## src/rtl/pc_seq_pkg.sv

```systemverilog
// Shared types for the PC sequencer: FSM state encoding, default PC step,
// and the next-PC source encoding also used by the debugger/trace.
package pc_seq_pkg;

  localparam int unsigned PC_STEP_DEFAULT = 4;

  typedef enum logic [2:0] {
    ST_IDLE,
    ST_FETCH,
    ST_DECODE,
    ST_EXEC,
    ST_MEM,
    ST_WB,
    ST_UPDATE,
    ST_HALT
  } seq_state_e;

  typedef enum logic [1:0] {
    PC_SRC_SEQ,
    PC_SRC_BRANCH,
    PC_SRC_JUMP
  } pc_src_e;

  // Jump beats a taken branch; anything else falls through sequentially.
  function automatic pc_src_e pc_src_sel(input logic is_jump, input logic is_branch,
                                         input logic branch_taken);
    if (is_jump)
      return PC_SRC_JUMP;
    else if (is_branch && branch_taken)
      return PC_SRC_BRANCH;
    else
      return PC_SRC_SEQ;
  endfunction

endpackage

```

## src/rtl/next_pc_calc.sv

```systemverilog
// Combinational next-PC select: jump target, taken-branch target or
// sequential PC. All adds are 32-bit modulo and wrap silently.
module next_pc_calc
  import pc_seq_pkg::*;
#(
  parameter int unsigned PC_STEP = PC_STEP_DEFAULT
) (
  input  logic [31:0] pc_cur,
  input  logic        is_branch,
  input  logic        branch_taken,
  input  logic [31:0] branch_offset,
  input  logic        is_jump,
  input  logic [31:0] jump_target,
  output logic [31:0] pc_next
);

  logic [31:0] pc_seq;
  pc_src_e     src;

  assign pc_seq = pc_cur + PC_STEP;

  // Priority select of the next-PC source.
  always_comb begin
    src = pc_src_sel(is_jump, is_branch, branch_taken);
    case (src)
      PC_SRC_JUMP:   pc_next = jump_target;
      PC_SRC_BRANCH: pc_next = pc_seq + branch_offset;
      default:       pc_next = pc_seq;
    endcase
  end

endmodule

```

## src/rtl/pc_sequencer.sv

```systemverilog
// Multi-cycle instruction sequencer; sole writer of the PC register.
// Optional memory-handshake timeout is enabled by defining PC_SEQ_TIMEOUT_EN
// (adds the TIMEOUT_CYCLES parameter and drives error).
//
// state     | meaning
// ----------+------------------------------------------------------------
// ST_IDLE   | waiting for start
// ST_FETCH  | imem_req held until imem_ready, then latch IR
// ST_DECODE | halt check
// ST_EXEC   | next PC registered; pick MEM or WB
// ST_MEM    | dmem_req held until dmem_ready
// ST_WB     | one-cycle reg_we unless branch/jump/store
// ST_UPDATE | one-cycle update_pc with registered pc_next
// ST_HALT   | halted until reset; start ignored
module pc_sequencer
  import pc_seq_pkg::*;
#(
  parameter int unsigned PC_STEP = PC_STEP_DEFAULT
`ifdef PC_SEQ_TIMEOUT_EN
  , parameter int unsigned TIMEOUT_CYCLES = 64
`endif
) (
  input  logic        clk,
  input  logic        reset,
  input  logic        start,
  input  logic [31:0] pc_cur,
  input  logic        imem_ready,
  input  logic        dmem_ready,
  input  logic        is_branch,
  input  logic        branch_taken,
  input  logic [31:0] branch_offset,
  input  logic        is_jump,
  input  logic [31:0] jump_target,
  input  logic        is_mem,
  input  logic        is_load,
  input  logic        is_halt,
  output logic        imem_req,
  output logic        ir_load,
  output logic        dmem_req,
  output logic        reg_we,
  output logic        update_pc,
  output logic [31:0] pc_next,
  output logic        halted,
  output logic        busy,
  output logic        error
);

  seq_state_e  state_q, state_d;
  logic [31:0] pc_next_q;
  logic [31:0] pc_calc;
  logic        timeout;

  next_pc_calc #(.PC_STEP(PC_STEP)) u_next_pc_calc (
    .pc_cur        (pc_cur),
    .is_branch     (is_branch),
    .branch_taken  (branch_taken),
    .branch_offset (branch_offset),
    .is_jump       (is_jump),
    .jump_target   (jump_target),
    .pc_next       (pc_calc)
  );

`ifdef PC_SEQ_TIMEOUT_EN
  localparam int WAIT_W = $clog2(TIMEOUT_CYCLES + 1);

  logic [WAIT_W-1:0] wait_q;
  logic              error_q;
  logic              waiting;

  assign waiting = ((state_q == ST_FETCH) && !imem_ready) ||
                   ((state_q == ST_MEM)   && !dmem_ready);
  assign timeout = waiting && (wait_q == WAIT_W'(TIMEOUT_CYCLES - 1));
  assign error   = error_q;

  // Wait counter is zero outside a stalled handshake, so every FETCH/MEM
  // entry starts from zero; error is sticky until reset.
  always_ff @(posedge clk) begin
    if (reset) begin
      wait_q  <= '0;
      error_q <= 1'b0;
    end else begin
      if (timeout)
        error_q <= 1'b1;
      if (waiting)
        wait_q <= wait_q + 1'b1;
      else
        wait_q <= '0;
    end
  end
`else
  assign timeout = 1'b0;
  assign error   = 1'b0;
`endif

  // State register and next-PC capture in EXEC.
  always_ff @(posedge clk) begin
    if (reset) begin
      state_q   <= ST_IDLE;
      pc_next_q <= '0;
    end else begin
      state_q <= state_d;
      if (state_q == ST_EXEC)
        pc_next_q <= pc_calc;
    end
  end

  // Next-state and per-state strobes.
  always_comb begin
    state_d   = state_q;
    imem_req  = 1'b0;
    ir_load   = 1'b0;
    dmem_req  = 1'b0;
    reg_we    = 1'b0;
    update_pc = 1'b0;
    case (state_q)
      ST_IDLE: begin
        if (start)
          state_d = ST_FETCH;
      end
      ST_FETCH: begin
        imem_req = 1'b1;
        if (imem_ready) begin
          ir_load = 1'b1;
          state_d = ST_DECODE;
        end else if (timeout) begin
          state_d = ST_HALT;
        end
      end
      ST_DECODE: begin
        state_d = is_halt ? ST_HALT : ST_EXEC;
      end
      ST_EXEC: begin
        state_d = is_mem ? ST_MEM : ST_WB;
      end
      ST_MEM: begin
        dmem_req = 1'b1;
        if (dmem_ready)
          state_d = is_load ? ST_WB : ST_UPDATE;
        else if (timeout)
          state_d = ST_HALT;
      end
      ST_WB: begin
        reg_we  = !(is_branch || is_jump || (is_mem && !is_load));
        state_d = ST_UPDATE;
      end
      ST_UPDATE: begin
        update_pc = 1'b1;
        state_d   = ST_FETCH;
      end
      ST_HALT: begin
        state_d = ST_HALT;
      end
      default: begin
        state_d = ST_IDLE;
      end
    endcase
  end

  assign pc_next = pc_next_q;
  assign halted  = (state_q == ST_HALT);
  assign busy    = (state_q != ST_IDLE) && (state_q != ST_HALT);

endmodule

```

## config.mk

```make
export PLATFORM = asap7
export DESIGN_NAME = pc_sequencer
export DESIGN_NICKNAME = d
export VERILOG_FILES = /design/src/rtl/pc_seq_pkg.sv /design/src/rtl/next_pc_calc.sv /design/src/rtl/pc_sequencer.sv
export SDC_FILE = /design/constraint.sdc
export NUM_CORES = 1
export LEC_CHECK = 0
export ABC_CLOCK_PERIOD_IN_PS = 494
export BUFFER_PORTS_ARGS = -buffer_cell BUFx2_ASAP7_75t_R
export CORE_MARGIN = 1.2
export CORE_UTILIZATION = 25
export CORNER = TC
export CTS_CLUSTER_DIAMETER = 50
export DETAILED_ROUTE_END_ITERATION = 12
export PLACE_DENSITY_LB_ADDON = 0.25
export SLEW_MARGIN = 20
export SYNTH_ARGS = -nofsm -noshare
export SYNTH_HDL_FRONTEND = slang
export SYNTH_SLANG_ARGS = --single-unit
export TNS_END_PERCENT = 5
```

## constraint.sdc

```tcl
# times in ps, capacitances in fF
create_clock -name clk -period 494 [get_ports clk]
set_clock_uncertainty 15 [all_clocks]
set_input_delay 0 -clock clk [delete_from_list [all_inputs] [get_ports clk]]
set_output_delay 0 -clock clk [all_outputs]
set_load 1 [all_outputs]
```

# Yosys cells after proc, flatten, opt, wreduce, memory -nomap -nowiden
# Index checks and enable logic that the tools add are counted.
[word_totals] word_cells=43 output_inout_bits=40 reg_bits=35 inputBits=107
[classes] n_addsub=2 n_mux=16 n_reduce_logical=10 eq_ne=13
[ops] op="$pmux W32 S2" count=1
[ops] op="$add A32 B3 Y32 const B" count=1
[ops] op="$add A32 B32 Y32" count=1
[ops] op="$pmux W3 S8" count=1
[ops] op="$eq A3 B3 Y1 const B" count=4
[ops] op="$mux W3" count=4
[ops] op="$mux W1" count=8
[ops] op="$eq A3 B2 Y1 const B" count=2
[ops] op="$ne A2 B2 Y1 const B" count=3
[ops] op="$mux W2" count=2
[ops] op="$eq A3 B1 Y1 const B" count=1
[ops] op="$logic_and A1 B1 Y1" count=3
[ops] op="$logic_not A3 Y1" count=1
[ops] op="$ne A3 B3 Y1 const B" count=1
[ops] op="$reduce_and A3 Y1" count=1
[ops] op="$reduce_bool A3 Y1" count=1
[ops] op="$eq A2 B1 Y1 const B" count=1
[ops] op="$eq A2 B2 Y1 const B" count=1
[ops] op="$logic_not A1 Y1" count=2
[ops] op="$logic_or A1 B1 Y1" count=2

# Longest topological paths before layout
# Gate-level depths: netlist of the first run.
[depth] ltp_word=5 depth_mapped=14 ltp_nobuf=12

# By module
# From an unflattened synthesis of the first run, not the netlist that was laid out.
[hier_totals] cells_unflattened=706 area_unflattened_um2=83.427
[modules_own_cells] mod="next_pc_calc" instances=1 cells_each=527 area_each_um2=60.594
[modules_own_cells] mod="pc_sequencer" instances=1 cells_each=179 area_each_um2=22.832

# Worst setup path before layout of the first run
# No wires, ideal clock.
[synth_path] kind="input to register" start="in pc_cur[8]" end="reg pc_next_q[22], in the netlist pc_next[22]" path_slack_ps=79.9 required_ps=458.9 stages=13 path_buffers=2 t_arrival_ps=379.0 cell_sequence="BUFx2 > AND5x2 > AND4x2 > BUFx6f > AOI211x1 > OR4x2 > NOR2x2 > NAND2x1 > OR2x2 > OA221x2 > XOR2x2 > AO21x1 > OA211x2"
[synth_via] elab_chain_len=3
[synth_lines] item="start, declared" line_no="pc_sequencer.sv:26" text="input logic [31:0] pc_cur,"
[synth_lines] item="$add A32 B3 Y32 *" line_no="next_pc_calc.sv:20" text="assign pc_seq = pc_cur + PC_STEP;"
[synth_lines] item="$add A32 B32 Y32" line_no="next_pc_calc.sv:27" text="PC_SRC_BRANCH: pc_next = pc_seq + branch_offset;"
[synth_lines] item="$pmux W32 S2 *" line_no="next_pc_calc.sv:25" text="case (src)"
[synth_lines] item="end signal, assigned" line_no="pc_sequencer.sv:103" text="pc_next_q <= pc_calc;"
[synth_lines] item="end, declared" line_no="pc_sequencer.sv:49" text="logic [31:0] pc_next_q;"
# Every way passes the cells marked *; elsewhere a longest branch is shown, timed or not.
# A chain may end at the register's enable or synchronous reset.

# Final worst setup path of the first run
[layout_path] start="in pc_cur[4]" end="reg pc_next_q[31], in the netlist pc_next[31]"
# Same word-level chain as after synthesis.

==> key figures, run 1 <==
Layout
  • Final net count: roughly 1,000
  • Fill cells: between 1,500 and 2,000
  • Most frequent cells in the layout: BUFx2, INVx1, AO21x1, XNOR2x2, AND2x2
  • Reg area: slightly above 10 um2
  • Area of the multi-input gates: about 67 um2
  • # diodes: 0
  • Share of layout cells above drive strength 1: 0.506
  • Final non-filler cell total: just over 1,000
  • Most common cell after layout, fill and taps aside: BUFx2
  • Synthesis-to-finish area growth: 18.5%

STA
  • Period utilisation layout: 0.854
  • Fin Setup TNS: 0 ps
  • Final setup slack of the worst path: 72.0 ps
  • Period minus WS final: 422 ps
  • Final Hold Fails: 0
  • Relative slew slack: 0.351
  • RSZ-0062 raised after global routing: false
  • Slew Limit Fails: 0
  • Peak Freq: 2370 MHz
  • Setup violators final: 0
  • Actual slew at the worst max-slew pin: ~210 ps

Detailed routing
  • DR DRC count: 0
  • Vias/cell: 7.28
  • Routed wire length: about 2.6 mm
  • Initial DRC Count: between 150 and 200
  • Post-DRT Antenna Nets: 0
  • Via count: between 7,000 and 8,000
  • Post-DR wirelength/cell: 2.52 um
  • DR pass1 iterations: 4

Critical path
  • Crit-path slowest cell: AND4x2
  • Most frequent CP cell: BUFx2
  • Startpoint Class: input pin
  • Worst Path Buf+Inv: 4
  • CP Max Fanout: 22
  • Worst-path cell chain: BUFx2 -> AND5x2 -> AND4x2 -> BUFx6f -> AO21x1 -> NAND2x2 -> XNOR2x2 -> AND2x4 -> AND3x4 -> AND4x1 -> AOI211x1 -> NOR3x1 -> AO221x1 -> BUFx2 -> BUFx2
  • Family with the most delay on the worst path: simple AND/OR/NAND/NOR gates
  • Req. time, crit path: 525 ps
  • Crit path kind: in -> reg
  • Worst EP arrival: 453 ps
  • Worst path max stage delay: 57 ps
  • Critical Path End Type: register

Clock tree
  • Sink Count: 35
  • Clk root buf: BUFx4
  • Post-CTS Resized: 0
  • Num CTS Buffers: 5
  • Max H-tree Level: 2
  • Maximum clock insertion buffer count: 2
  • Clk Latency, worst-skew pair: ~57 ps
  • Clk slew on worst S/H paths: between 20 and 25 ps
  • CTS tree: built

Floorplanning
  • Row count: 67
  • DIE HEIGHT: 20.8 um
  • Boundary pin count: roughly 150
  • Initial Util: 0.256
  • Die W: 20.8 um
  • Die area: approximately 430 um2
  • Core Area: between 300 and 400 um2

Synthesis
  • Ys Warns: 1
  • Synth Flop Type: DFFHQNx1
  • Post-synthesis cell area: 85.0 um2
  • Synth Instances: 729
  • Synth area leader: DFFHQNx1
  • #FFs+latches synth: 35
  • Number of library cell types mapped by synthesis: 53
  • Register area share after synthesis: 0.120
  • Area contributors post-synth: DFFHQNx1, XNOR2x2, AO21x1
  • Syn_nets: about 840
  • Area share of the largest cell type after synthesis: 0.120
  • Post-synth ARST share: 0
  • Mean Syn Cell Area: 0.117 um2

Worst hold path
  • Hold Path Class: in -> reg

Place
  • Final GP Congestion: 0.556
  • # port buffers: 145
  • DP Worst Slack: approximately 25 ps
  • Detailed Place HPWL: between 2 and 2.5 mm
  • Inst Count DP: around 980

Global route
  • GR Util All Layers: 0.0690
  • Global route overflow: 0
  • First-pass GRT wire length: ~3.8 mm
  • Number of global-route vias before repair: about 6,700
  • Largest net degree at the start of global routing: 37

Power and ir drop
  • VDD IR max: 1.46 mV
  • Leakage power: ~0.083 uW
  • Power Dens Cells: 4350 mW/mm2

Flow run
  • Max cap viols: 0

Status
  • Outcome: complete, no violations
[registers in the layout, summed over array words and instances, names as in the netlist]
register and count:
pc_next 32, state_q 3
[per-layer routing]
metal | vias up | track usage | routed length (um)
M1 | 2951 | - | -
M2 | 4074 | 0.164 | 1110
M3 | 363 | 0.130 | 1150
M4 | 93 | 0.0200 | 200
M5 | 0 | 0.0225 | 130
M6 | 0 | 0 | 0
M7 | - | 0 | 0
[worst paths after layout]
check	start	end	slack [ps]	cells after the start
worst min register to register	pc_next[12]	pc_next[12]	61	2
worst max register to register	state_q[2]	pc_next[25]	114	8
worst min-delay path	jump_target[4]	pc_next[4]	2	4
worst max-delay path	pc_cur[4]	pc_next[31]	72	15
[Yosys cell counts, types with 12 or more instances]
library cell,instances
AND4x1,35
NAND2x1,33
AOI211x1,12
AO21x1,61
BUFx2,31
OA21x2,34
AND2x2,38
INVx1,88
OR2x2,14
DFFHQNx1,35
XNOR2x2,54
XOR2x2,20
AOI21x1,16
NOR2x1,22
AO22x1,12
MAJx2,15
NAND3x1,12
OA211x2,36
OR3x1,22
AND3x1,30
AO221x1,29
[power by group]
part           switching [uW]  internal, uW
clock                    32.2          27.7
combinational             122           137
sequential               11.7           107
total                     166           272
[worst reg2reg max path, stage delays in order (launching register included)]
cell and delay (ps):
DFFHQNx1 93, INVx1 34, OR3x1 83, AO21x1 46
OR3x1 33, AOI211x1 15, AO21x1 19, AO21x1 15
BUFx2 17
[kinds of logic after synthesis]
logic type / synth area share
AOI/OAI and AO/OA: 0.340
and+or+nand+nor: 0.269
buffers and inverters: 0.0908
xor gates and xnor gates: 0.154
DFF: 0.120
adders and majority gates: 0.0256
other: 0.000515
[area by class of cell]
| class | count | share of cell area |
|---|---|---|
| clock buffer | 8 | 0.00811 |
| sequential | 35 | 0.101 |
| tie | 1 | 0.000434 |
| multi-input combinational | 561 | 0.665 |
| inverter | 88 | 0.0382 |
| timing repair buffer | 200 | 0.148 |
| tap | 134 | 0.0388 |
[stage by stage]
stage	util	hold WS [ps]	cell area, um2	total power, uW
after CTS	0.303	0.309	101	441
after floorplan	-	-2.37	85.0	315
after global placement	0.291	11.2	96.8	371
after global routing	0.303	0.536	101	455
after detailed placement	0.291	12.7	96.8	370
final	0.303	2.00	101	439
[timing repair]
action | 4_1_cts | 5_1_grt
hold buffers | 42 | 1
hold endpoints to repair | 17 | 1
setup buffers | 0 | 0
(Power assumes the default switching activity.)
==> inputs of run 2 (changes only) <==
--- a/config.mk
+++ b/config.mk
@@ -13,8 +13,11 @@
 export CTS_CLUSTER_DIAMETER = 50
 export DETAILED_ROUTE_END_ITERATION = 12
 export PLACE_DENSITY_LB_ADDON = 0.25
+export RECOVER_POWER = 25
 export SLEW_MARGIN = 20
 export SYNTH_ARGS = -nofsm -noshare
 export SYNTH_HDL_FRONTEND = slang
+export SYNTH_HIERARCHICAL = 1
+export SYNTH_MINIMUM_KEEP_SIZE = 0
 export SYNTH_SLANG_ARGS = --single-unit
 export TNS_END_PERCENT = 5
==> run 2 against run 1 <==
Against the previous run:
- sequential share of layout area rose by 0.084 points
- non-clock buffer count grew 6
- first-iteration DRC count shrank 8.7%
- hold slack improved by 0.30 ps
- clock-buffer cell count stayed put
- utilization about the same
- critical endpoint is now pc_next[24]
- largest cell class unchanged
==> key figures, run 2 <==
Status
  • Outcome: complete, no violations

Worst hold path
  • Hold Path Class: in -> reg
  • WHS Endpoint: pc_next[7]
  • Hold depth: 4 (unchanged)
  • Critical hold path startpoint: jump_target[7]

Clock tree
  • Num CTS Buffers: 5 (unchanged)
  • Sink Count: 35 (unchanged)
  • Post-CTS Resized: 0 (unchanged)
  • Clk Latency, worst-skew pair: 56 ps (about the same)
  • Max H-tree Level: 2 (unchanged)
  • Clk slew on worst S/H paths: 22 ps (about the same)
  • Clk root buf: BUFx4
  • CTS tree: built
  • Post CTS Setup Buffer Count: 0 (unchanged)
  • Maximum clock insertion buffer count: 2 (unchanged)

Layout
  • # diodes: 0 (unchanged)
  • Share of layout cells above drive strength 1: 0.576 (+0.0696)
  • Final Util: 0.303 (about the same)
  • Most frequent cells in the layout: BUFx2, INVx1, OA211x2, AND2x2, NAND2x1
  • Max reg flops: 32 (unchanged)
  • Synthesis-to-finish area growth: 19.7%
  • Final net count: 991 (-0.90%)
  • Final non-filler cell total: 1,018 (-0.88%)
  • Most common cell after layout, fill and taps aside: BUFx2

Detailed routing
  • DR pass1 iterations: 4 (unchanged)
  • Vias/cell: 7.02 (-3.7%)
  • Post-DRT Antenna Nets: 0 (unchanged)
  • Via count: 7,143 (-4.5%)
  • Initial DRC Count: 157 (-8.7%)
  • DR DRC count: 0 (unchanged)
  • Post-DR wirelength/cell: 2.26 um (-10%)
  • Routed wire length: 2.30 mm (-11%)

Critical path
  • Req. time, crit path: 529 ps (+4 ps)
  • Startpoint Class: input pin
  • Worst EP arrival: 466 ps (+14 ps)
  • R2R depth: 5 (-3)
  • Crit path kind: in -> reg
  • CP Max Fanout: 5 (-77%)
  • Register-to-register setup slack: 203 ps (+88 ps)
  • Capture point of the worst reg-to-reg path: pc_next[30]
  • Reg2reg start: state_q[2]
  • Critical Path End Type: register

Synthesis
  • Post-synthesis cell area: 83.4 um2 (-1.8%)
  • Register area share after synthesis: 0.122 (+0.00225)
  • Area contributors post-synth: DFFHQNx1, XOR2x2, OA211x2
  • Synth Instances: 706 (-3.2%)
  • Synth area leader: DFFHQNx1
  • Most frequent cells after synthesis: INVx1, OA211x2, AND2x2
  • Number of library cell types mapped by synthesis: 47 (-11%)
  • #FFs+latches synth: 35 (unchanged)
  • Syn_nets: 814 (-2.7%)
  • Post-synth ARST share: 0 (unchanged)
  • Top-count cell post-synth: INVx1
  • Mean Syn Cell Area: 0.118 um2 (+1.4%)
  • Synth Flop Type: DFFHQNx1
  • Ys Warns: 33 (+32)
  • Area share of the largest cell type after synthesis: 0.122 (+0.00225)

Floorplanning
  • Die W: 20.7 um (-0.82%)
  • Row count: 67 (unchanged)
  • Boundary pin count: 147 (unchanged)
  • Die area: 427 um2 (-1.6%)
  • DIE HEIGHT: 20.7 um (-0.82%)
  • Core Area: 329 um2 (-0.88%)
  • Initial Util: 0.253 (-0.00246)

STA
  • Setup violators final: 0 (unchanged)
  • Min Hold Slack: 2.30 ps (+0.304 ps)
  • Period utilisation layout: 0.873 (+0.0189)
  • Period minus WS final: 431 ps (+9.32 ps)
  • RSZ-0062 raised after global routing: false
  • Relative slew slack: 0.344 (-0.00723)
  • Slew Limit Fails: 0 (unchanged)
  • Fin Setup TNS: 0 ps (unchanged)
  • Actual slew at the worst max-slew pin: 210 ps (+2.31 ps)
  • Final Hold Fails: 0 (unchanged)
  • Peak Freq: 2320 MHz (-2.2%)

Place
  • Detailed Place HPWL: 1.93 mm (-9.4%)
  • Inst Count DP: 969 (-0.72%)
  • # port buffers: 145 (unchanged)
  • Final GP Congestion: 0.545 (-1.8%)

Global route
  • Largest net degree at the start of global routing: 65 (+76%)
  • Most Used Layer, Global Route: M2
  • Number of global-route vias before repair: 6,716 (+0.30%)
  • First-pass GRT wire length: 3.49 mm (-7.7%)
  • GR Util All Layers: 0.0630 (-0.00602)
  • GR Layer Usage M3: 0.110 (-0.0199)
  • GR Util M2: 0.151 (-0.0129)
  • Grt M4 use: 0.0230 (+0.00301)
  • Global route overflow: 0 (unchanged)

Power and ir drop
  • Leakage power: 0.0831 uW (-0.54%)
  • Power Dens Cells: 4250 mW/mm2 (-2.3%)
  • VDD IR max: 1.21 mV (-17%)

Flow run
  • Max cap viols: 0 (unchanged)
==> run 2: repair_timing <==
action / in CTS / in global routing
setup endpoints to repair: 0 / 0
hold buffers: 41 / 0
hold endpoints to repair: 32 / 0
==> run 2: cell families after synthesis <==
kind of cell / Yosys count / share of synthesized area
fa+ha+maj: 19 / 0.0308
other cells: 1 / 0.000524
compound gates: 205 / 0.305
xor+xnor: 91 / 0.176
buf+inv: 104 / 0.0818
simple gates: 251 / 0.284
flops: 35 / 0.122
==> run 2: how the worst max path moves through the flow <==
stage	from	to	cells past startpoint
5_1_grt	pc_cur[0]	pc_next[24]	16
4_1_cts	pc_cur[0]	pc_next[24]	16
3_5_place_dp	pc_cur[0]	pc_next[18]	16
3_3_place_gp	pc_cur[0]	pc_next[18]	16
2_1_floorplan	pc_cur[3]	pc_next[29]	14
6_report	pc_cur[0]	pc_next[24]	16
==> run 2: worst max-delay path, cell delays in order <==
cell      delay [ps]
BUFx2             16
AND2x2            23
INVx1             12
FAx1              40
OA21x2            38
OA21x2            22
OA21x2            31
AOI211x1          37
OA31x2            34
AOI221x1          28
AO31x2            34
AO21x1            21
AO21x1            28
XOR2x2            30
AO222x2           38
OA211x2           31
==> run 2: per-layer routing <==
layer	wire [um]	share of wire
M2	1030	0.44
M4	175	0.076
M3	965	0.42
M7	0	0
M5	137	0.059
M6	0	0
==> run 2: layout make-up <==
cell class	instances	area (um2)
clock buffers	8	0.860
fillers	1656	229
inverters	68	3.03
multi-input cells	566	66.4
flip-flops and latches	35	10.2
well taps	134	3.91
tie cells	1	0.0437
repair buffers	206	15.5
==> run 2: through the flow <==
stage          worst slack [ps]  cell area [um2]  power (uW)
2_1_floorplan              40.1             83.4         314
3_3_place_gp               4.18             96.0         363
3_5_place_dp               1.89             96.0         362
4_1_cts                    63.6             99.9         429
5_1_grt                    44.0             99.9         443
6_report                   62.7             99.9         425
==> run 2: report_power, final <==
part / switching [uW] / total [uW] / leakage [uW] / internal, uW
logic: 111 / 248 / 0.0743 / 137
registers: 12.5 / 117 / 0.00769 / 104
clock network: 29.3 / 60.0 / 0.00104 / 30.7
total: 153 / 425 / 0.0831 / 272
